### src/rtl/lcd_bus_monitor_pkg.sv
// Shared definitions for the character-LCD bus monitor.
// Holds the receive FSM state type, the HD44780 command encodings the monitor
// decodes, and the init nibbles that lcd_ctrl also drives.
package lcd_pkg;

    typedef enum logic [1:0] {
        S_INIT,
        S_HI,
        S_LO
    } lcd_state_t;

    localparam logic [7:0] CMD_CLEAR      = 8'h01;
    localparam logic [7:0] CMD_HOME       = 8'h02;
    localparam int unsigned CMD_DDADDR_BIT = 7;
    localparam logic [6:0] DDRAM_WRAP     = 7'h7F;

    localparam logic [3:0] NIB_8BIT = 4'h3;
    localparam logic [3:0] NIB_4BIT = 4'h2;

    // Return-home ignores bit 0, so both 0x02 and 0x03 qualify.
    function automatic logic is_home(input logic [7:0] b);
        return b[7:1] == CMD_HOME[7:1];
    endfunction

endpackage

### src/rtl/lcd_bus_monitor_if.sv
// Pin-level 4-bit character-LCD write bus (SF_D[11:8], LCD_E, LCD_RS, LCD_RW).
// master: the controller driving the pins.  slave: a receiver such as the monitor.
interface lcd_bus_if;

    logic [3:0] lcd_d;
    logic       lcd_e;
    logic       lcd_rs;
    logic       lcd_rw;

    modport master (
        output lcd_d,
        output lcd_e,
        output lcd_rs,
        output lcd_rw
    );

    modport slave (
        input lcd_d,
        input lcd_e,
        input lcd_rs,
        input lcd_rw
    );

endinterface

### src/rtl/lcd_bus_monitor_pin_sync.sv
// Pin front end for the LCD bus monitor.
// Synchronizes the asynchronous LCD pins, detects falling edges of E, and
// measures the E high time.
// Ports:
//   clk, reset      system clock, asynchronous active-low reset
//   lcd_d/e/rs/rw   raw LCD pins
//   fall_ok         registered pulse: E fell after at least MIN_E_CYCLES high
//   fall_short      registered pulse: E fell after a too-short high time
//   nib, rs, rw     pin values from the last synchronized E-high cycle,
//                   valid alongside fall_ok / fall_short
module lcd_pin_sync #(
    parameter int unsigned MIN_E_CYCLES = 12
) (
    input  logic       clk,
    input  logic       reset,
    input  logic [3:0] lcd_d,
    input  logic       lcd_e,
    input  logic       lcd_rs,
    input  logic       lcd_rw,
    output logic       fall_ok,
    output logic       fall_short,
    output logic [3:0] nib,
    output logic       rs,
    output logic       rw
);

    localparam int unsigned CW = $clog2(MIN_E_CYCLES + 1);
    localparam logic [CW-1:0] CNT_MIN = CW'(MIN_E_CYCLES);

    logic [3:0]    d_s1, d_s2;
    logic          e_s1, e_s2;
    logic          rs_s1, rs_s2;
    logic          rw_s1, rw_s2;
    logic          e_prev;
    logic [3:0]    nib_hold;
    logic          rs_hold;
    logic          rw_hold;
    logic [CW-1:0] e_cnt;
    logic          fall;

    assign fall = e_prev & ~e_s2;

    always_ff @(posedge clk or negedge reset) begin
        if (!reset) begin
            d_s1       <= '0;
            d_s2       <= '0;
            e_s1       <= 1'b0;
            e_s2       <= 1'b0;
            rs_s1      <= 1'b0;
            rs_s2      <= 1'b0;
            rw_s1      <= 1'b0;
            rw_s2      <= 1'b0;
            e_prev     <= 1'b0;
            nib_hold   <= '0;
            rs_hold    <= 1'b0;
            rw_hold    <= 1'b0;
            e_cnt      <= '0;
            fall_ok    <= 1'b0;
            fall_short <= 1'b0;
            nib        <= '0;
            rs         <= 1'b0;
            rw         <= 1'b0;
        end else begin
            d_s1   <= lcd_d;
            d_s2   <= d_s1;
            e_s1   <= lcd_e;
            e_s2   <= e_s1;
            rs_s1  <= lcd_rs;
            rs_s2  <= rs_s1;
            rw_s1  <= lcd_rw;
            rw_s2  <= rw_s1;
            e_prev <= e_s2;

            // Keep the pin values of the most recent E-high cycle so they are
            // still available once the falling edge has been seen.
            if (e_s2) begin
                nib_hold <= d_s2;
                rs_hold  <= rs_s2;
                rw_hold  <= rw_s2;
            end

            // Saturating E-high counter; on the falling-edge cycle it holds
            // the full high time.
            if (!e_s2) begin
                e_cnt <= '0;
            end else if (e_cnt < CNT_MIN) begin
                e_cnt <= e_cnt + 1'b1;
            end

            fall_ok    <= fall && (e_cnt >= CNT_MIN);
            fall_short <= fall && (e_cnt <  CNT_MIN);
            if (fall) begin
                nib <= nib_hold;
                rs  <= rs_hold;
                rw  <= rw_hold;
            end
        end
    end

endmodule

### src/rtl/lcd_bus_monitor.sv
// Receiving-end monitor for the 4-bit character-LCD write interface.
// Rebuilds bytes from nibbles strobed on LCD_E falling edges, follows the
// 4-bit init sequence, tracks the DDRAM address counter, and reports
// character writes with their address.
// Ports:
//   clk, reset    system clock, asynchronous active-low reset
//   bus           LCD pins (slave modport)
//   mode_4bit     high once the 4-bit init nibble has been seen
//   byte_valid    pulse; byte_data/byte_rs hold the assembled byte
//   char_valid    pulse; char_data written at DDRAM address char_addr
//   clear_pulse   pulse on clear-display command
//   e_width_err   pulse on an E pulse shorter than MIN_E_CYCLES
//   frame_err     pulse when RS changed between the two nibbles of a byte
module lcd_bus_monitor
    import lcd_pkg::*;
#(
    parameter int unsigned MIN_E_CYCLES = 12
) (
    input  logic          clk,
    input  logic          reset,
    lcd_bus_if.slave      bus,
    output logic          mode_4bit,
    output logic          byte_valid,
    output logic [7:0]    byte_data,
    output logic          byte_rs,
    output logic          char_valid,
    output logic [7:0]    char_data,
    output logic [6:0]    char_addr,
    output logic          clear_pulse,
    output logic          e_width_err,
    output logic          frame_err
);

    logic       fall_ok, fall_short;
    logic [3:0] nib;
    logic       rs, rw;

    lcd_pin_sync #(
        .MIN_E_CYCLES(MIN_E_CYCLES)
    ) u_pin_sync (
        .clk        (clk),
        .reset      (reset),
        .lcd_d      (bus.lcd_d),
        .lcd_e      (bus.lcd_e),
        .lcd_rs     (bus.lcd_rs),
        .lcd_rw     (bus.lcd_rw),
        .fall_ok    (fall_ok),
        .fall_short (fall_short),
        .nib        (nib),
        .rs         (rs),
        .rw         (rw)
    );

    lcd_state_t state, state_nxt;

    logic [6:0] addr, addr_nxt;
    logic [3:0] hi_nib, hi_nib_nxt;
    logic       hi_rs, hi_rs_nxt;
    logic       mode_nxt;
    logic       byte_valid_nxt;
    logic [7:0] byte_data_nxt;
    logic       byte_rs_nxt;
    logic       char_valid_nxt;
    logic [7:0] char_data_nxt;
    logic [6:0] char_addr_nxt;
    logic       clear_nxt;
    logic       werr_nxt;
    logic       ferr_nxt;
    logic [7:0] asm_byte;

    assign asm_byte = {hi_nib, nib};

    always_ff @(posedge clk or negedge reset) begin
        if (!reset) begin
            state <= S_INIT;
        end else begin
            state <= state_nxt;
        end
    end

    always_comb begin
        state_nxt      = state;
        addr_nxt       = addr;
        hi_nib_nxt     = hi_nib;
        hi_rs_nxt      = hi_rs;
        mode_nxt       = mode_4bit;
        byte_valid_nxt = 1'b0;
        byte_data_nxt  = byte_data;
        byte_rs_nxt    = byte_rs;
        char_valid_nxt = 1'b0;
        char_data_nxt  = char_data;
        char_addr_nxt  = char_addr;
        clear_nxt      = 1'b0;
        werr_nxt       = fall_short;
        ferr_nxt       = 1'b0;

        // Read strobes and rejected short pulses never touch the FSM.
        if (fall_ok && !rw) begin
            unique case (state)
                S_INIT: begin
                    if (nib == NIB_4BIT) begin
                        mode_nxt  = 1'b1;
                        state_nxt = S_HI;
                    end
                end
                S_HI: begin
                    hi_nib_nxt = nib;
                    hi_rs_nxt  = rs;
                    state_nxt  = S_LO;
                end
                S_LO: begin
                    if (rs != hi_rs) begin
                        // Resynchronize: this nibble becomes the new high half.
                        ferr_nxt   = 1'b1;
                        hi_nib_nxt = nib;
                        hi_rs_nxt  = rs;
                    end else begin
                        byte_valid_nxt = 1'b1;
                        byte_data_nxt  = asm_byte;
                        byte_rs_nxt    = rs;
                        state_nxt      = S_HI;
                        if (rs) begin
                            char_valid_nxt = 1'b1;
                            char_data_nxt  = asm_byte;
                            char_addr_nxt  = addr;
                            addr_nxt       = (addr == DDRAM_WRAP) ? '0 : addr + 7'd1;
                        end else if (asm_byte == CMD_CLEAR) begin
                            clear_nxt = 1'b1;
                            addr_nxt  = '0;
                        end else if (is_home(asm_byte)) begin
                            addr_nxt = '0;
                        end else if (asm_byte[CMD_DDADDR_BIT]) begin
                            addr_nxt = asm_byte[6:0];
                        end
                    end
                end
                default: state_nxt = S_INIT;
            endcase
        end
    end

    always_ff @(posedge clk or negedge reset) begin
        if (!reset) begin
            addr        <= '0;
            hi_nib      <= '0;
            hi_rs       <= 1'b0;
            mode_4bit   <= 1'b0;
            byte_valid  <= 1'b0;
            byte_data   <= '0;
            byte_rs     <= 1'b0;
            char_valid  <= 1'b0;
            char_data   <= '0;
            char_addr   <= '0;
            clear_pulse <= 1'b0;
            e_width_err <= 1'b0;
            frame_err   <= 1'b0;
        end else begin
            addr        <= addr_nxt;
            hi_nib      <= hi_nib_nxt;
            hi_rs       <= hi_rs_nxt;
            mode_4bit   <= mode_nxt;
            byte_valid  <= byte_valid_nxt;
            byte_data   <= byte_data_nxt;
            byte_rs     <= byte_rs_nxt;
            char_valid  <= char_valid_nxt;
            char_data   <= char_data_nxt;
            char_addr   <= char_addr_nxt;
            clear_pulse <= clear_nxt;
            e_width_err <= werr_nxt;
            frame_err   <= ferr_nxt;
        end
    end

endmodule

### src/flat_wrapper.sv
// flat-port wrapper written by rule: the top's interface ports become plain ports
module lcd_bus_monitor_flat import lcd_pkg::*;
#(
    parameter int unsigned MIN_E_CYCLES = 12
)
  (clk, reset, mode_4bit, byte_valid, byte_data, byte_rs, char_valid, char_data, char_addr, clear_pulse, e_width_err, frame_err, bus_lcd_d, bus_lcd_e, bus_lcd_rs, bus_lcd_rw);
  lcd_bus_if bus_i ();
  input  logic clk;
  input  logic reset;
  output logic mode_4bit;
  output logic byte_valid;
  output logic [7:0] byte_data;
  output logic byte_rs;
  output logic char_valid;
  output logic [7:0] char_data;
  output logic [6:0] char_addr;
  output logic clear_pulse;
  output logic e_width_err;
  output logic frame_err;
  input wire logic [$bits(bus_i.lcd_d)-1:0] bus_lcd_d;
  input wire logic [$bits(bus_i.lcd_e)-1:0] bus_lcd_e;
  input wire logic [$bits(bus_i.lcd_rs)-1:0] bus_lcd_rs;
  input wire logic [$bits(bus_i.lcd_rw)-1:0] bus_lcd_rw;
  assign bus_i.lcd_d = bus_lcd_d;
  assign bus_i.lcd_e = bus_lcd_e;
  assign bus_i.lcd_rs = bus_lcd_rs;
  assign bus_i.lcd_rw = bus_lcd_rw;
  lcd_bus_monitor #(.MIN_E_CYCLES(MIN_E_CYCLES)) u_core (.clk(clk), .reset(reset), .bus(bus_i), .mode_4bit(mode_4bit), .byte_valid(byte_valid), .byte_data(byte_data), .byte_rs(byte_rs), .char_valid(char_valid), .char_data(char_data), .char_addr(char_addr), .clear_pulse(clear_pulse), .e_width_err(e_width_err), .frame_err(frame_err));
endmodule
### config.mk
export PLATFORM = asap7
export DESIGN_NAME = lcd_bus_monitor_flat
export DESIGN_NICKNAME = d
export VERILOG_FILES = /design/src/rtl/lcd_bus_monitor_pkg.sv /design/src/rtl/lcd_bus_monitor_if.sv /design/src/rtl/lcd_bus_monitor_pin_sync.sv /design/src/rtl/lcd_bus_monitor.sv /design/src/flat_wrapper.sv
export SDC_FILE = /design/constraint.sdc
export NUM_CORES = 1
export LEC_CHECK = 0
export BUFFER_PORTS_ARGS = -buffer_cell BUFx3_ASAP7_75t_R
export CAP_MARGIN = 20
export CORE_MARGIN = 1.2
export CORE_UTILIZATION = 40
export CORNER = TC
export DETAILED_ROUTE_END_ITERATION = 16
export GPL_TIMING_DRIVEN = 0
export PLACE_DENSITY_LB_ADDON = 0.15
export SETUP_SLACK_MARGIN = 10.0
export SKIP_LAST_GASP = 1
export SLEW_MARGIN = 40
export SYNTH_ARGS = -nofsm -noshare
export SYNTH_HDL_FRONTEND = slang
export SYNTH_SLANG_ARGS = --single-unit
### constraint.sdc
# times in ps, capacitances in fF
create_clock -name clk -period 325 [get_ports clk]
set_input_delay 65 -clock clk [delete_from_list [all_inputs] [get_ports clk]]
set_output_delay 65 -clock clk [all_outputs]
set_load 5 [all_outputs]
### asap7_excerpts/config.mk
# Excerpt of asap7/config.mk
# A value set with ?= is a default, which the design's own settings replace.
export DONT_USE_CELLS          = *x1p*_ASAP7* *xp*_ASAP7*
export DONT_USE_CELLS          += SDF* ICG*
export MIN_ROUTING_LAYER       ?= M2
export MIN_CLK_ROUTING_LAYER   ?= M4
export MAX_ROUTING_LAYER       ?= M7
### asap7_excerpts/tech.lef
# Excerpt of asap7/lef/asap7_tech_1x_201209.lef
LAYER M2
  TYPE ROUTING ;
  DIRECTION HORIZONTAL ;
  WIDTH 0.018 ;
  PITCH 0.045 0.036 ;
END M2
LAYER M3
  TYPE ROUTING ;
  DIRECTION VERTICAL ;
  PITCH 0.036 ;
  WIDTH 0.018 ;
END M3
LAYER M4
  TYPE ROUTING ;
  DIRECTION HORIZONTAL ;
  PITCH 0.048 ;
  WIDTH 0.024 ;
END M4
LAYER M5
  TYPE ROUTING ;
  DIRECTION VERTICAL ;
  PITCH 0.048 ;
  WIDTH 0.024 ;
END M5
LAYER M6
  TYPE ROUTING ;
  DIRECTION HORIZONTAL ;
  PITCH 0.064 ;
  WIDTH 0.032 ;
END M6
LAYER M7
  TYPE ROUTING ;
  DIRECTION VERTICAL ;
  PITCH 0.064 ;
  WIDTH 0.032 ;
  TYPE ROUTING ;
  DIRECTION VERTICAL ;
END M7
# Excerpt of asap7/lef/asap7sc7p5t_28_R_1x_220121a.lef
SITE asap7sc7p5t
  CLASS CORE ;
  SIZE 0.054 BY 0.270 ;
END asap7sc7p5t
### asap7_excerpts/setRC.tcl
# Excerpt of asap7/setRC.tcl
# kohm/um and fF/um, for estimates until the routed wires are extracted.
set_layer_rc -layer M2 -resistance 4.62311E-02 -capacitance 1.84542E-01
set_layer_rc -layer M3 -resistance 3.63251E-02 -capacitance 1.53955E-01
set_layer_rc -layer M4 -resistance 2.03083E-02 -capacitance 1.89434E-01
set_layer_rc -layer M5 -resistance 1.93005E-02 -capacitance 1.71593E-01
set_layer_rc -layer M6 -resistance 1.18619E-02 -capacitance 1.76146E-01
set_layer_rc -layer M7 -resistance 1.25311E-02 -capacitance 1.47030E-01
set_wire_rc -signal -resistance 3.23151E-02 -capacitance 1.73323E-01
set_wire_rc -clock -resistance 5.13971E-02 -capacitance 1.44549E-01
### asap7_excerpts/cells.lib
/* An excerpt, not the whole library; the values are those that the flow read. It holds, for a
   selection of cell families, the type with the most total area after synthesis of the first run.
   It also covers part of the worst setup path after layout of the first run. Delay tables are given
   for some arcs of that path. Where several tables fit an arc's edges, the slowest sets its delay;
   tables that set no delay on this path are left out. All files have the units and conditions of
   the first. Everything else is left out. */
/* asap7/lib/NLDM/asap7sc7p5t_AO_RVT_TT_nldm_211120.lib.gz */
library (asap7sc7p5t_AO_RVT_TT_nldm_211120) {
  delay_model : table_lookup;
  capacitive_load_unit (1,ff);
  leakage_power_unit : "1pW";
  time_unit : "1ps";
  voltage_unit : "1V";
  nom_temperature : 25;
  nom_voltage : 0.7;
  operating_conditions (PVT_0P7V_25C) {
    process : 1;
    temperature : 25;
    voltage : 0.7;
  }
  cell (AOI21x1_ASAP7_75t_R) {
    area : 0.11664;
    leakage_power () {
      value : 126.959;
    }
    pin (Y) {
      direction : output;
      function : "(!A1 * !B) + (!A2 * !B)";
      max_capacitance : 23.04;
    }
    pin (A1) {
      direction : input;
      capacitance : 1.11252;
    }
    pin (A2) {
      direction : input;
      capacitance : 0.963289;
    }
    pin (B) {
      direction : input;
      capacitance : 1.13437;
    }
  }
}
/* asap7/lib/NLDM/asap7sc7p5t_INVBUF_RVT_TT_nldm_220122.lib.gz */
library (asap7sc7p5t_INVBUF_RVT_TT_nldm_211120) {
  cell (INVx1_ASAP7_75t_R) {
    area : 0.04374;
    leakage_power () {
      value : 51.1588;
    }
    pin (Y) {
      direction : output;
      function : "!A";
      max_capacitance : 46.08;
    }
    pin (A) {
      direction : input;
      capacitance : 0.619928;
    }
  }
}
/* asap7/lib/NLDM/asap7sc7p5t_OA_RVT_TT_nldm_211120.lib.gz */
library (asap7sc7p5t_OA_RVT_TT_nldm_211120) {
  cell (OA21x2_ASAP7_75t_R) {
    area : 0.10206;
    leakage_power () {
      value : 177.822;
    }
    pin (Y) {
      direction : output;
      function : "(A1 * B) + (A2 * B)";
      max_capacitance : 92.16;
    }
    pin (A1) {
      direction : input;
      capacitance : 0.554684;
    }
    pin (A2) {
      direction : input;
      capacitance : 0.584891;
    }
    pin (B) {
      direction : input;
      capacitance : 0.572654;
    }
  }
}
/* asap7/lib/NLDM/asap7sc7p5t_SEQ_RVT_TT_nldm_220123.lib */
library (asap7sc7p5t_SEQ_RVT_TT_nldm_220123) {
  lu_table_template (delay_template_7x7) {
    variable_1 : input_net_transition;
    variable_2 : total_output_net_capacitance;
  }
  cell (DFFASRHQNx1_ASAP7_75t_R) {
    area : 0.37908;
    leakage_power () {
      value : 288.555;
    }
    pin (QN) {
      direction : output;
      function : "IQN";
      max_capacitance : 46.08;
      timing () {
        related_pin : "CLK";
        timing_sense : non_unate;
        timing_type : rising_edge;
        cell_fall (delay_template_7x7) {
          index_1 ("5, 10, 20, 40, 80, 160, 320");
          index_2 ("0.72, 1.44, 2.88, 5.76, 11.52, 23.04, 46.08");
          values ( \
            "52.3163, 58.133, 67.2161, 80.6453, 102.26, 141.037, 216.121", \
            "54.0278, 59.8579, 68.9454, 82.3745, 103.994, 142.767, 217.848", \
            "57.3852, 63.2169, 72.3062, 85.7377, 107.359, 146.133, 221.215", \
            "63.0432, 68.8819, 77.9739, 91.4094, 113.046, 151.79, 226.828", \
            "71.2421, 77.1001, 86.1947, 99.6339, 121.274, 160.028, 235.072", \
            "82.509, 88.3227, 97.4044, 110.844, 132.466, 171.227, 246.26", \
            "97.6352, 103.419, 112.47, 125.896, 147.549, 186.348, 261.403" \
          );
        }
      }
    }
    pin (CLK) {
      direction : input;
      capacitance : 0.462899;
    }
    pin (D) {
      direction : input;
      capacitance : 0.561679;
    }
    pin (RESETN) {
      direction : input;
      capacitance : 0.73979;
    }
    pin (SETN) {
      direction : input;
      capacitance : 1.07945;
    }
    ff (IQN,IQNN) {
      clear : "!SETN";
      clocked_on : "CLK";
      next_state : "!D";
      preset : "!RESETN";
    }
  }
}
/* asap7/lib/NLDM/asap7sc7p5t_SIMPLE_RVT_TT_nldm_211120.lib.gz */
library (asap7sc7p5t_SIMPLE_RVT_TT_nldm_211120) {
  lu_table_template (delay_template_7x7_x1) {
    variable_1 : input_net_transition;
    variable_2 : total_output_net_capacitance;
  }
  cell (NAND2x1_ASAP7_75t_R) {
    area : 0.08748;
    leakage_power () {
      value : 91.2355;
    }
    pin (Y) {
      direction : output;
      function : "(!A) + (!B)";
      max_capacitance : 46.08;
    }
    pin (A) {
      direction : input;
      capacitance : 0.990183;
    }
    pin (B) {
      direction : input;
      capacitance : 0.990331;
    }
  }
  cell (OR5x1_ASAP7_75t_R) {
    area : 0.11664;
    pin (Y) {
      direction : output;
      function : "(A) + (B) + (C) + (D) + (E)";
      max_capacitance : 46.08;
      timing () {
        related_pin : "E";
        timing_sense : positive_unate;
        timing_type : combinational;
        cell_fall (delay_template_7x7_x1) {
          index_1 ("5, 10, 20, 40, 80, 160, 320");
          index_2 ("0.72, 1.44, 2.88, 5.76, 11.52, 23.04, 46.08");
          values ( \
            "45.4282, 49.9858, 57.2298, 69.0952, 89.6148, 127.793, 202.651", \
            "46.5301, 51.051, 58.3369, 70.1981, 90.7104, 128.885, 203.747", \
            "48.4148, 52.9409, 60.2208, 72.0801, 92.6114, 130.787, 205.631", \
            "51.6454, 56.1852, 63.4548, 75.3126, 95.836, 134.026, 208.878", \
            "56.4926, 61.1164, 68.4875, 80.4544, 101.062, 139.182, 214.048", \
            "62.7173, 67.5539, 75.1443, 87.3886, 108.389, 146.953, 221.826", \
            "71.0968, 76.2651, 84.3625, 97.1768, 118.579, 157.382, 232.573" \
          );
        }
      }
    }
    pin (A) {
      direction : input;
      capacitance : 0.516661;
    }
    pin (B) {
      direction : input;
      capacitance : 0.469667;
    }
    pin (C) {
      direction : input;
      capacitance : 0.468006;
    }
    pin (D) {
      direction : input;
      capacitance : 0.468636;
    }
    pin (E) {
      direction : input;
      capacitance : 0.505944;
    }
  }
  cell (XOR2x2_ASAP7_75t_R) {
    area : 0.16038;
    pin (Y) {
      direction : output;
      function : "(A * !B) + (!A * B)";
      max_capacitance : 92.16;
      timing () {
        related_pin : "A";
        timing_sense : positive_unate;
        timing_type : combinational;
        when : "!B";
        cell_fall (delay_template_7x7_x1) {
          index_1 ("5, 10, 20, 40, 80, 160, 320");
          index_2 ("1.44, 2.88, 5.76, 11.52, 23.04, 46.08, 92.16");
          values ( \
            "26.1759, 29.8043, 35.7132, 45.9602, 65.1221, 102.716, 177.642", \
            "27.5639, 31.1877, 37.0978, 47.3571, 66.5034, 104.11, 179.029", \
            "30.7629, 34.3756, 40.287, 50.5458, 69.7226, 107.319, 182.252", \
            "37.2892, 40.904, 46.8308, 57.1119, 76.2887, 113.86, 188.787", \
            "47.2866, 51.0769, 57.1851, 67.6485, 86.8907, 124.51, 199.455", \
            "60.94, 65.0795, 71.4726, 82.0373, 101.366, 139.153, 214.097", \
            "79.6934, 84.3807, 91.3588, 102.344, 121.768, 159.486, 234.448" \
          );
        }
      }
    }
    pin (A) {
      direction : input;
      capacitance : 0.920837;
    }
    pin (B) {
      direction : input;
      capacitance : 0.972031;
    }
  }
}
# Word level (Yosys, flattened, before mapping)
# Cells that the tools add are included.
[totals] mem_bits_rw=0 mem_count=0 output_inout_bits=30 input_bits=9 latchBits=0 mem_bits_ro=0 reg_bits=77
[classes] addsub=2 n_shift=0 reduce_logical=13 n_div=0 n_mul=0 order_cmp=2 mux=29 bitwise=3 eq_ne=11
[op_table] operator="2-to-1 mux 7 bit" count=5
[op_table] operator="2-to-1 mux 1 bit" count=16
[op_table] operator="2-to-1 mux 4 bit" count=3
[op_table] operator="AND reduction 3 bit" count=4
[op_table] operator="== test 8 x 1 -> 1 bit (second input constant)" count=1
[op_table] operator="one-hot mux 4 bit (2 select lines)" count=1
[op_table] operator="AND reduction 4 bit" count=2
[op_table] operator="adder 7 x 1 -> 7 bit (second input constant)" count=1
[op_table] operator="== test 7 x 1 -> 1 bit (second input constant)" count=1
[op_table] operator="== test 7 bit (second input constant)" count=1
[op_table] operator="inequality test 2 x 1 -> 1 bit (second input constant)" count=3
[op_table] operator="one-hot mux 2 bit (3 select lines)" count=1
[op_table] operator="adder 4 x 1 -> 4 bit (second input constant)" count=1
[op_table] operator="== test 4 x 2 -> 1 bit (second input constant)" count=1
[op_table] operator=">= comparator 4 bit (second input constant)" count=1
[op_table] operator="< comparator 4 bit (second input constant)" count=1
[op_table] operator="2-to-1 mux 2 bit" count=2
[op_table] operator="nonzero test 4 bit" count=1
[op_table] operator="logical AND 1 bit" count=3
[op_table] operator="== test 2 x 1 -> 1 bit (second input constant)" count=1
[op_table] operator="== test 2 bit (second input constant)" count=1
[op_table] operator="logical NOT 2 bit" count=1
[op_table] operator="inequality test 2 bit (second input constant)" count=1
[op_table] operator="NOT 1 bit" count=2
[op_table] operator="other kinds (5)" count=5

# Logic depth before layout (Yosys ltp)
# Gate-level depths: netlist of the first run.
[logic_depth] ltp_word=6 ltp_mapped=6 ltp_nobuf=5

# Modules after synthesis
# From an unflattened synthesis of the first run, not the netlist that was laid out.
[hier_totals] cells_unflattened=324 area_unflattened_um2=50.811
[by_module_without_submodules] module="lcd_bus_monitor" cells_each=232 instances=1 area_per_inst_um2=33.038
[by_module_without_submodules] module="lcd_pin_sync" cells_each=92 instances=1 area_per_inst_um2=17.773

# Worst setup path before layout of the first run
# Ideal clock, no wire load.
[synth_path] path_type="register to register" start="register u_core.u_pin_sync.rs" end="register u_core.addr[6]" path_buffers=1 arrival_ps=252.2 path_slack_ps=53.9 stages_incl_launch_ff=7 required_ps=306.1 path_cell_list="DFFASRHQNx1 > XOR2x2 > OR5x1 > INVx3 > BUFx12f > AND3x1 > OA22x2"
[synth_via] elab_chain_len=3
[synth_rtl] item="from (decl)" line="lcd_bus_monitor_pin_sync.sv:23" source="output logic rs,"
[synth_rtl] item="from (signal assigned)" line="lcd_bus_monitor_pin_sync.sv:94" source="rs <= rs_hold;"
[synth_rtl] item="inequality test 1 bit" line="lcd_bus_monitor.sv:112" source="if (rs != hi_rs) begin"
[synth_rtl] item="NOT 1 bit (no line)"
[synth_rtl] item="AND reduction 4 bit (no line)"
[synth_rtl] item="to (signal assigned)" line="lcd_bus_monitor.sv:158" source="addr <= addr_nxt;"
[synth_rtl] item="to (decl)" line="lcd_bus_monitor.sv:56" source="logic [6:0] addr, addr_nxt;"
# Parallel ways exist; a longest one is shown, timed or not.
# A chain may end at the register's enable or synchronous reset.

# Worst setup path after layout of the first run
# Ends and elaborated chain as after synthesis.

# The excerpt's cells in the synthesized netlist of the first run
[synth_cells_by_type] cell="DFFASRHQNx1" count=77 area_um2=29.189
[synth_cells_by_type] cell="OA21x2" count=30 area_um2=3.062
[synth_cells_by_type] cell="NAND2x1" count=30 area_um2=2.624
[synth_cells_by_type] cell="INVx1" count=59 area_um2=2.581
[synth_cells_by_type] cell="AOI21x1" count=18 area_um2=2.100
[synth_cells_by_type] cell="OR5x1" count=4 area_um2=0.467
[synth_cells_by_type] cell="XOR2x2" count=2 area_um2=0.321
[synth_cells_by_type] cell="other types (20)" count=88 area_um2=8.850
[synth_cells_by_type] cell="all cells" count=308 area_um2=49.193

# Slew, load and delay along the final worst setup path of the first run
# With extracted wires. A load is pins plus wire; the timer also models wire resistance, so a delay can differ from the table's value at that load.
[layout_path_start] path_type="register to register" launch_clock_arrival_ps=62.5
[layout_arcs] cell="DFFASRHQNx1" arc="CLK -> QN" edge_in_out="rise -> fall" wire_delay_in_ps=0.0 input_transition_ps=24.2 fanout=4 output_load_fF=3.58 arc_delay_ps=76.7 t_out_ps=139.2
[layout_arcs] cell="XOR2x2" arc="A -> Y" edge_in_out="fall -> fall" wire_delay_in_ps=0.2 input_transition_ps=43.7 fanout=2 output_load_fF=1.31 arc_delay_ps=37.8 t_out_ps=177.2
[layout_arcs] cell="OR5x1" arc="E -> Y" edge_in_out="fall -> fall" wire_delay_in_ps=0.2 input_transition_ps=11.9 fanout=3 output_load_fF=4.08 arc_delay_ps=63.3 t_out_ps=240.7
[layout_arcs] cell="INVx3" arc="A -> Y" edge_in_out="fall -> rise" wire_delay_in_ps=0.7 input_transition_ps=42.0 fanout=8 output_load_fF=7.07 arc_delay_ps=25.2 t_out_ps=266.6
[layout_arcs] cell="BUFx12f" arc="A -> Y" edge_in_out="rise -> rise" wire_delay_in_ps=1.4 input_transition_ps=32.0 fanout=10 output_load_fF=10.68 arc_delay_ps=25.0 t_out_ps=293.1
[layout_arcs] cell="AND3x1" arc="A -> Y" edge_in_out="rise -> rise" wire_delay_in_ps=0.7 input_transition_ps=14.5 fanout=1 output_load_fF=0.71 arc_delay_ps=24.4 t_out_ps=318.1
[layout_arcs] cell="OA22x2" arc="A2 -> Y" edge_in_out="rise -> rise" wire_delay_in_ps=0.1 input_transition_ps=12.8 fanout=1 output_load_fF=0.60 arc_delay_ps=21.9 t_out_ps=340.0
[layout_capture] arrival_ps=340.1 required_ps=371.0 path_slack_ps=30.9

==> impl_results.md, run 1 <==
- Clock root buffer: BUFx4
- Seq/Total Area, Yosys: between 50% and 60%
- Row count: 40
- H-tree depth: 3
- Worst R2R Path Depth: 6
- VDD IR max: approximately 3.6 mV
- RSZ-0062 raised after global routing: no
- Crit path cell chain: XOR2x2 > OR5x1 > INVx3 > BUFx12f > AND3x1 > OA22x2
- Worst slack at placement: approximately 36 ps
- Reg-to-reg startpoint: u_core.u_pin_sync.rs
- Mapped Cells: 308
- Relative slew margins: 71.4%
- R2r setup slk: 31 ps
- Total wire length: roughly 800 um
- Post-CTS Setup Inserts: 0
- Synth-to-layout area growth: 24.2%
- Largest stage delay, worst path: ~77 ps
- Total power: roughly 0.44 mW
- Nets: 451
- Post-DR wirelength/cell: between 1.5 and 2 um
- CTS max path bufs: 2
- Pwr/cell area: a little over 7000 nW/um2
- Total Routing Usage GR: approximately 5.7%
- Hold Path Class: input port to async pin
- Placed Area: around 58 um2
- Fill cells: approximately 620
- Initial core utilization: approximately two fifths
- # setup viols final: 0
- Critical-path maximum fanout: 10
- Ports: 39
- Outcome: finished clean
- Post-Layout Cell Count: 527
- GRT overflow: 0
- Tmin final: between 200 and 300 ps
- Initial drt markers: 47
- Synth Area per Inst: between 0.15 and 0.2 um2
- First-pass detailed-route iteration total: 4
- MaxCap Viol Count: 0
- Die Footprint: ~180 um2
- Post-synth top area share: about 60%
- Clock Skews: around 4.2 ps
- Vias: between 3000 and 4000
- Die height: 13.5 um
- I/O Buffers: 38
- First-pass GRT wire length: 1330 um
- Detailed Place HPWL: 567 um
- Largest net degree at the start of global routing: 78
- CTS Hold Bufs: 7
- Post-route setup TNS: 0 ps
- CTS Buf Count: 9
- Fraction of layout cells with a size suffix above 1: 30.0%
- Die W: ~13 um
- Worst setup SP type: register
- Synth warn: 1
- DRT antenna net count: 0
- Core ar.: about 120 um2
- Final worst slack: 30.9 ps
- Critical path type: register to register
- Post-Syn Area: slightly below 50 um2
- Area of the multi-input gates: 16.0 um2
- Placed Instances: approximately 500
- Max Slew Vio Count: 0
- LEAKAGE: 46.1 nW
- DRC viols: 0
- Routability Congestion: around 0.57
- RR Endpoint: u_core.addr[6]
- CTS clk-pin slew, worst paths: between 20 and 25 ps
- Synth top area cells: DFFASRHQNx1 (59%), OA21x2 (6.2%), NAND2x1 (5.3%)
- CTS tree: built
- Skew-Pair Late Insertion Delay: about 63 ps
- Fin. Hold Viols: 0
- Yosys top cell by area: DFFASRHQNx1
- Slowest-stage cell, CP: DFFASRHQNx1
- Worst Path Required: about 370 ps
- Synth unique cells: 27
- Final period utilization: approximately nine tenths
- Sequential cell area: slightly below 30 um2
- Core Util, Final: 51.3%
- CTS sink count: 77
- ANT cells: 0
- Setup crit end kind: register
- Vias in the first global route: ~2900
- Critical path arrival: 340 ps
- Worst-Margin Slew: about 92 ps
- Flops & latches, synth: just under 80
- DR vias/cell: roughly 5.8
- Peak Freq: 3.40 GHz
- Resize count post-CTS: 0
- Final Hold Slack: approximately 4.3 ps
- Most frequent cells in the layout: DFFASRHQNx1 (77), TIEHIx1 (77), INVx1 (59), BUFx3 (38)
- Finished layout cell area: 61.1 um2
[how the worst max path moves through the flow]
| stage | depth (start not counted) | startpoint | slack (ps) | endpoint |
|---|---|---|---|---|
| after floorplan | 6 | u_core.u_pin_sync.rs | 54 | u_core.addr[6] |
| after global placement | 6 | u_core.u_pin_sync.rs | 36 | u_core.addr[6] |
| after detailed placement | 6 | u_core.u_pin_sync.rs | 36 | u_core.addr[6] |
| after CTS | 6 | u_core.u_pin_sync.rs | 31 | u_core.addr[6] |
| after global routing | 6 | u_core.hi_rs | 25 | u_core.addr[6] |
| final | 6 | u_core.u_pin_sync.rs | 31 | u_core.addr[6] |
[cells by family (layout without fill, tap and decap cells)]
logic type                count (synthesis)  count (layout)  share of synthesized area, %
and+or+nand+nor                          82              82                          15.5
DFF                                      77              77                          59.3
buffers and inverters                    75             138                          8.03
AOI/OAI and AO/OA                        70              70                          16.1
xor gates and xnor gates                  3               3                         0.978
other                                     1              77                        0.0889
[Yosys cell counts]
| cell type | count |
|---|---|
| OAI21x1 | 4 |
| OA22x2 | 1 |
| INVx3 | 1 |
| BUFx3 | 1 |
| NAND2x1 | 30 |
| AO31x2 | 1 |
| XOR2x2 | 2 |
| DFFASRHQNx1 | 77 |
| OA211x2 | 7 |
| AND3x1 | 16 |
| XNOR2x2 | 1 |
| AO21x1 | 4 |
| BUFx12f | 1 |
| AND2x2 | 12 |
| OR3x1 | 7 |
| NOR2x1 | 4 |
| AND5x1 | 1 |
| OR5x1 | 4 |
| TIEHIx1 | 1 |
| OAI22x1 | 5 |
| BUFx2 | 13 |
| OR4x1 | 5 |
| AND4x1 | 2 |
| AOI21x1 | 18 |
| INVx1 | 59 |
| AND5x2 | 1 |
| OA21x2 | 30 |
[critical path: cells and delay by family (launching register included)]
family / cells / cell delay (ps)
AO/OA/AOI/OAI: 1 / 22
XOR/XNOR: 1 / 38
buffers and inverters: 2 / 50
flip-flops: 1 / 77
AND/OR/NAND/NOR: 2 / 88
[power breakdown]
group	internal, mW	switching, mW	total [mW]
sequential	0.190	0.00530	0.196
clock	0.0848	0.0993	0.184
combinational	0.0204	0.0370	0.0574
[layout make-up]
type,instances,area share [%]
Sequential cell,77,47.8
Timing Repair Buffer,47,7.35
Clock buffer,12,2.29
Tie cell,77,5.51
Inverter,60,4.34
Multi-Input combinational cell,155,26.2
Buffer,15,2.12
Clock inverter,4,0.573
Tap cell,80,3.82
[routing by layer]
layer	vias to the layer above	wire length (um)	track usage, %
M5	0	35	2.70
M7	-	0	0
M2	1705	308	11.8
M3	138	402	11.7
M1	1181	-	-
M4	35	51	1.79
M6	0	0	0
[sequential cells by signal, summed over array words and instances, names as in the netlist, 2 cells and up]
signal and count:
u_core.char_addr 7, u_core.u_pin_sync.d_s1 4, u_core.hi_nib 4, u_core.u_pin_sync.nib_hold 4, u_core.u_pin_sync.e_cnt 4, u_core.u_pin_sync.d_s2 4
u_core.byte_data 8, u_core.u_pin_sync.nib 4, u_core.char_data 8, u_core.addr 7, u_core.state 2
Note: power is estimated with default switching activity, not from simulation.
==> run 2, diff against run 1 <==
--- a/config.mk
+++ b/config.mk
@@ -8,10 +8,9 @@
 export BUFFER_PORTS_ARGS = -buffer_cell BUFx3_ASAP7_75t_R
 export CAP_MARGIN = 20
 export CORE_MARGIN = 1.2
-export CORE_UTILIZATION = 40
+export CORE_UTILIZATION = 45
 export CORNER = TC
 export DETAILED_ROUTE_END_ITERATION = 16
-export GPL_TIMING_DRIVEN = 0
 export PLACE_DENSITY_LB_ADDON = 0.15
 export SETUP_SLACK_MARGIN = 10.0
 export SKIP_LAST_GASP = 1
==> impl_results.md, run 2 (synthesized netlist as in run 1, its figures left out) <==
- VDD IR max: 2.98 mV (-18%)
- DRC viols: 0 (unchanged)
- Peak Freq: 3.38 GHz (-0.48%)
- Final period utilization: 90.9% (+0.44 points)
- CTS sink count: 77 (unchanged)
- Row count: 38 (-5.0%)
- Relative slew margins: 61.8% (-9.5 points)
- M2 WL: 289 um (-6.2%)
- Critical-path maximum fanout: 17 (+7)
- Power share of the clock group: 36.5% (-5.6 points)
- Total wire length: 771 um (-3.3%)
- Pint: 0.248 mW (-16%)
- RSZ-0062 raised after global routing: no
- Ports: 39 (unchanged)
- Reg-to-reg startpoint: u_core.hi_rs
- Largest net degree at the start of global routing: 60 (-23%)
- H-tree depth: 3 (unchanged)
- Post-Layout Cell Count: 522 (-0.95%)
- First-pass GRT wire length: 1310 um (-1.6%)
- Register share of total power: 49.5% (+4.7 points)
- Post-DR wirelength/cell: 1.48 um (-2.3%)
- Clock Skews: 6.67 ps (+2.51 ps)
- Detailed Place HPWL: 559 um (-1.4%)
- Routability Congestion: 0.550 (-3.5%)
- Fraction of layout cells with a size suffix above 1: 29.8% (-0.16 points)
- CP startpoint: u_core.hi_rs
- M3 Wirelength: 396 um (-1.5%)
- R2r setup slk: 29 ps (about the same)
- CTS Buf Count: 9 (unchanged)
- Worst Setup EP: u_core.byte_data[0]
- Worst Path Required: 375 ps (+4 ps)
- Synth-to-layout area growth: 21.8%
- CTS clk-pin slew, worst paths: 42 ps (+18 ps)
- Initial core utilization: 46.2% (+4.9 points)
- Worst-Margin Slew: 122 ps (+30.5 ps)
- Core ar.: 106 um2 (-11%)
- Net Sw Power: 0.147 mW (+4.1%)
- Critical path type: register to register
- Total Routing Usage GR: 6.07% (+0.37 points)
- DRT antenna net count: 0 (unchanged)
- Die Footprint: 165 um2 (-9.2%)
- Clock root buffer: BUFx2
- Initial drt markers: 49 (+4.3%)
- I/O Buffers: 38 (unchanged)
- Skew-Pair Late Insertion Delay: 66 ps (+3 ps)
- Fin. Hold Viols: 0 (unchanged)
- ANT cells: 0 (unchanged)
- First-pass detailed-route iteration total: 2 (-2)
- Nets: 450 (-0.22%)
- LEAKAGE: 44.0 nW (-4.6%)
- Worst R2R Path Depth: 5 (-1)
- Post-route setup TNS: 0 ps (unchanged)
- Top Registers: u_core.byte_data (8), u_core.char_data (8)
- Vias in the first global route: 2926 (+2.0%)
- Worst setup SP type: register
- Die W: 12.9 um (-4.7%)
- Post-CTS Setup Inserts: 0 (unchanged)
- Switching Share: 37.2% (+4.9 points)
- # setup viols final: 0 (unchanged)
- Max Slew Vio Count: 0 (unchanged)
- M4 WL: 61 um (+20%)
- Critical path arrival: 345 ps (+5 ps)
- Die height: 12.9 um (-4.7%)
- CTS max path bufs: 2 (unchanged)
- CTS tree: built
- Outcome: finished clean
- Tmin final: 296 ps (+1.42 ps)
- GRT overflow: 0 (unchanged)
- Pwr/cell area: 6600 nW/um2 (-7.7%)
- Logic pwr share: 14.1% (+1.0 points)
- Most frequent cells in the layout: DFFASRHQNx1 (77), TIEHIx1 (77), INVx1 (59), BUFx3 (48)
- Setup crit end kind: register
- Placed Instances: 494 (-1.6%)
- MaxCap Viol Count: 0 (unchanged)
- Highest metal layer with signal wires: M5
- Vias: 3064 (+0.16%)
- RR Endpoint: u_core.byte_data[0]
- Hold Path Class: input port to async pin
- DR vias/cell: 5.87 (+1.1%)
-- run 2: power groups by stage --
stage | clock (mW) | combinational [mW] | sequential [mW]
final | 0.144 | 0.0556 | 0.196
after global routing | 0.156 | 0.0595 | 0.196
after CTS | 0.148 | 0.0550 | 0.196
after detailed placement | 0 | 0.0533 | 0.203
after global placement | 0 | 0.0528 | 0.203
after floorplan | 0 | 0.0412 | 0.201
-- run 2: layout make-up --
class                   instances  area, um2
clock inverters                 7      0.612
clock buffers                   9      0.656
multi-input cells             155       16.0
inverters                      60       2.65
flip-flops and latches         77       29.2
repair buffers                 61       5.22
fillers                       594       46.5
tie cells                      77       3.37
well taps                      76       2.22
-- run 2: worst min path at each step --
stage | startpoint | cells past startpoint | end | slack [ps]
floorplan | reset | 0 | u_core.addr[0] | 44
global placement | u_core.u_pin_sync.fall_short | 1 | u_core.e_width_err | 47
detailed placement | u_core.u_pin_sync.fall_short | 1 | u_core.e_width_err | 47
CTS | bus_lcd_rs | 2 | u_core.u_pin_sync.rs_s1 | 3
global route | bus_lcd_d[2] | 2 | u_core.u_pin_sync.d_s1[2] | 0.03
finish | reset | 2 | u_core.char_data[4] | 6
-- run 2: metal layers --
layer  up-vias  global-route usage, %
M2        1728                   12.7
M1        1179                      -
M7           -                      0
M3         127                   12.7
M4          30                   2.29
M6           0                      0
M5           0                   1.98
-- run 2: repair_timing --
action,in CTS,in global routing
endpoints found under the hold margin,25,4
resized for setup,0,0
hold buffers,8,4
-- run 2: critical path, cell delays in order (launching register included) --
cell and delay (ps):
DFFASRHQNx1 83, XOR2x2 36, OR5x1 61, INVx3 24, BUFx3 41, OA21x2 30
-- run 2: through the flow --
step	worst slack [ps]	util, %	cell area [um2]	hold slack, ps	power, mW
after floorplan	53.9	-	52.5	43.8	0.242
after global placement	40.9	54.3	57.8	46.8	0.255
after detailed placement	39.9	54.3	57.8	47.4	0.256
after CTS	30.9	56.1	59.6	3.49	0.399
after global routing	20.7	56.3	59.9	0.0316	0.412
final	29.5	56.3	59.9	5.98	0.396
==> run 3, diff against run 2 <==
--- a/config.mk
+++ b/config.mk
@@ -8,7 +8,7 @@
 export BUFFER_PORTS_ARGS = -buffer_cell BUFx3_ASAP7_75t_R
 export CAP_MARGIN = 20
 export CORE_MARGIN = 1.2
-export CORE_UTILIZATION = 45
+export CORE_UTILIZATION = 60
 export CORNER = TC
 export DETAILED_ROUTE_END_ITERATION = 16
 export PLACE_DENSITY_LB_ADDON = 0.15
==> constraint.sdc (replaced) <==
# times in ps, capacitances in fF
create_clock -name clk -period 350 [get_ports clk]
set_input_delay 70 -clock clk [delete_from_list [all_inputs] [get_ports clk]]
set_output_delay 70 -clock clk [all_outputs]
set_load 5 [all_outputs]
==> impl_results.md, run 3 (synthesized netlist as in run 1, its figures left out) <==
- Outcome: finished clean
- Critical-path maximum fanout: 26 (+9)
- Most frequent cells in the layout: DFFASRHQNx1 (77), TIEHIx1 (77), INVx1 (59), BUFx3 (44)
- Detailed Place HPWL: 584 um (+4.5%)
- Total wire length: 819 um (+6.2%)
- Row count: 32 (-16%)
- Fin. Hold Viols: 0 (unchanged)
- Nets: 440 (-2.2%)
- Core ar.: 77.4 um2 (-27%)
- Worst R2R Path Depth: 5 (unchanged)
- # setup viols final: 0 (unchanged)
- CTS clk-pin slew, worst paths: 40 ps (-2 ps)
- Hold Path Class: input port to register
- First-pass detailed-route iteration total: 3 (+1)
- CTS sink count: 77 (unchanged)
- Vias in the first global route: 2796 (-4.4%)
- GRT overflow: 0 (unchanged)
- Peak Freq: 3.20 GHz (-5.6%)
- Critical path type: register to register
- Setup crit end kind: register
- Fraction of layout cells with a size suffix above 1: 28.2% (-1.6 points)
- Finished layout cell area: 58.8 um2 (-1.9%)
- Die W: 11.5 um (-11%)
- First-pass GRT wire length: 1330 um (+1.6%)
- CTS Buf Count: 9 (unchanged)
- CTS max path bufs: 2 (unchanged)
- Clock Skews: 6.45 ps (-0.219 ps)
- Placed Area: 56.9 um2 (-1.5%)
- Final worst slack: 37.0 ps (+7.55 ps)
- Initial drt markers: 114 (+130%)
- Worst Path Required: 398 ps (+23 ps)
- Area of the multi-input gates: 16.0 um2 (unchanged)
- Worst setup SP type: register
- Post-route setup TNS: 0 ps (unchanged)
- CTS tree: built
- Top Registers: u_core.byte_data (8), u_core.char_data (8)
- Critical path arrival: 361 ps (+16 ps)
- Post-DR wirelength/cell: 1.64 um (+11%)
- DRT antenna net count: 0 (unchanged)
- Die Footprint: 131 um2 (-21%)
- Fill cells: 391 (-34%)
- Pwr/cell area: 6320 nW/um2 (-4.3%)
- Largest net degree at the start of global routing: 49 (-18%)
- DRC viols: 0 (unchanged)
- Skew-Pair Late Insertion Delay: 66 ps (about the same)
- Sequential cell area: 29.2 um2 (unchanged)
- Die height: 11.5 um (-11%)
- I/O Buffers: 38 (unchanged)
- Relative slew margins: 53.7% (-8.1 points)
- Clock root buffer: BUFx2
- Total Routing Usage GR: 7.76% (+1.7 points)
- Worst-Margin Slew: 148 ps (+25.9 ps)
- MaxCap Viol Count: 0 (unchanged)
- DR vias/cell: 6.24 (+6.4%)
- Worst slack at placement: 46.0 ps (+6.12 ps)
- VDD IR max: 1.83 mV (-39%)
- Tmin final: 313 ps (+17.4 ps)
- RSZ-0062 raised after global routing: no
- Total power: 0.372 mW (-6.1%)
- Worst Hold Depth: 2
- Synth-to-layout area growth: 19.5%
- Placed Instances: 477 (-3.4%)
- Initial core utilization: 63.5% (+17 points)
- Post-CTS Setup Inserts: 0 (unchanged)
- Vias: 3122 (+1.9%)
- Ports: 39 (unchanged)
- ANT cells: 0 (unchanged)
- Routability Congestion: 0.542 (-1.4%)
- LEAKAGE: 42.8 nW (-2.7%)
- Final period utilization: 89.4% (-1.5 points)
- H-tree depth: 3 (unchanged)
- Max Slew Vio Count: 0 (unchanged)
- Post-Layout Cell Count: 500 (-4.2%)
-- run 3: changes by cell type in the layout (fill, tap and decap cells not counted), sizes merged --
cell / before / now
BUF: 70 / 62
INV: 67 / 65
-- run 3: final cells by class --
class	instances	share of cell area (%)
tap	64	3.17
timing repair buffer	51	7.42
tie	77	5.73
clock inverter	5	0.694
inverter	60	4.51
sequential	77	49.7
multi-input combinational	155	27.2
clock buffer	11	1.59
-- run 3: stage by stage --
step / util, % / hold slack (ps)
floorplan: - / 46.6
global route: 75.9 / 4.71
CTS: 75.9 / 10.3
detailed placement: 73.5 / 47.4
finish: 75.9 / 11.5
global placement: 73.5 / 46.7
-- run 3: what timing repair did --
item,CTS,global route
hold buffers,7,0
gates resized for setup,0,0
endpoints found under the hold margin,7,0
-- run 3: worst max-delay path, cell delays in order, from the launching register on --
cell and delay (ps):
DFFASRHQNx1 81, XOR2x2 44, OR5x1 33, INVx3 32, NAND2x1 58, OA211x2 43
-- run 3: metal layers --
| layer | vias up | global-route usage, % | wire (um) |
|---|---|---|---|
| M1 | 1159 | - | - |
| M2 | 1715 | 17.7 | 285 |
| M3 | 220 | 15.5 | 419 |
| M4 | 28 | 2.21 | 91 |
| M5 | 0 | 2.72 | 23 |
| M6 | 0 | 0 | 0 |
| M7 | - | 0 | 0 |
-- run 3: final timing paths --
kind | slack (ps) | from | end
max reg2reg | 37 | u_core.hi_rs | u_core.addr[0]
min in group asynchronous | 16 | reset | u_core.byte_data[0]
min reg2reg | 38 | u_core.u_pin_sync.fall_short | u_core.e_width_err
min | 12 | bus_lcd_rw | u_core.u_pin_sync.rw_s1
max | 37 | u_core.hi_rs | u_core.addr[0]
max in group asynchronous | 227 | reset | u_core.addr[1]
-- run 3: power breakdown --
part           internal [mW]  switching [mW]
Combinational         0.0165          0.0306
Sequential             0.176         0.00876
Clock                 0.0472          0.0927
Total                  0.240           0.132
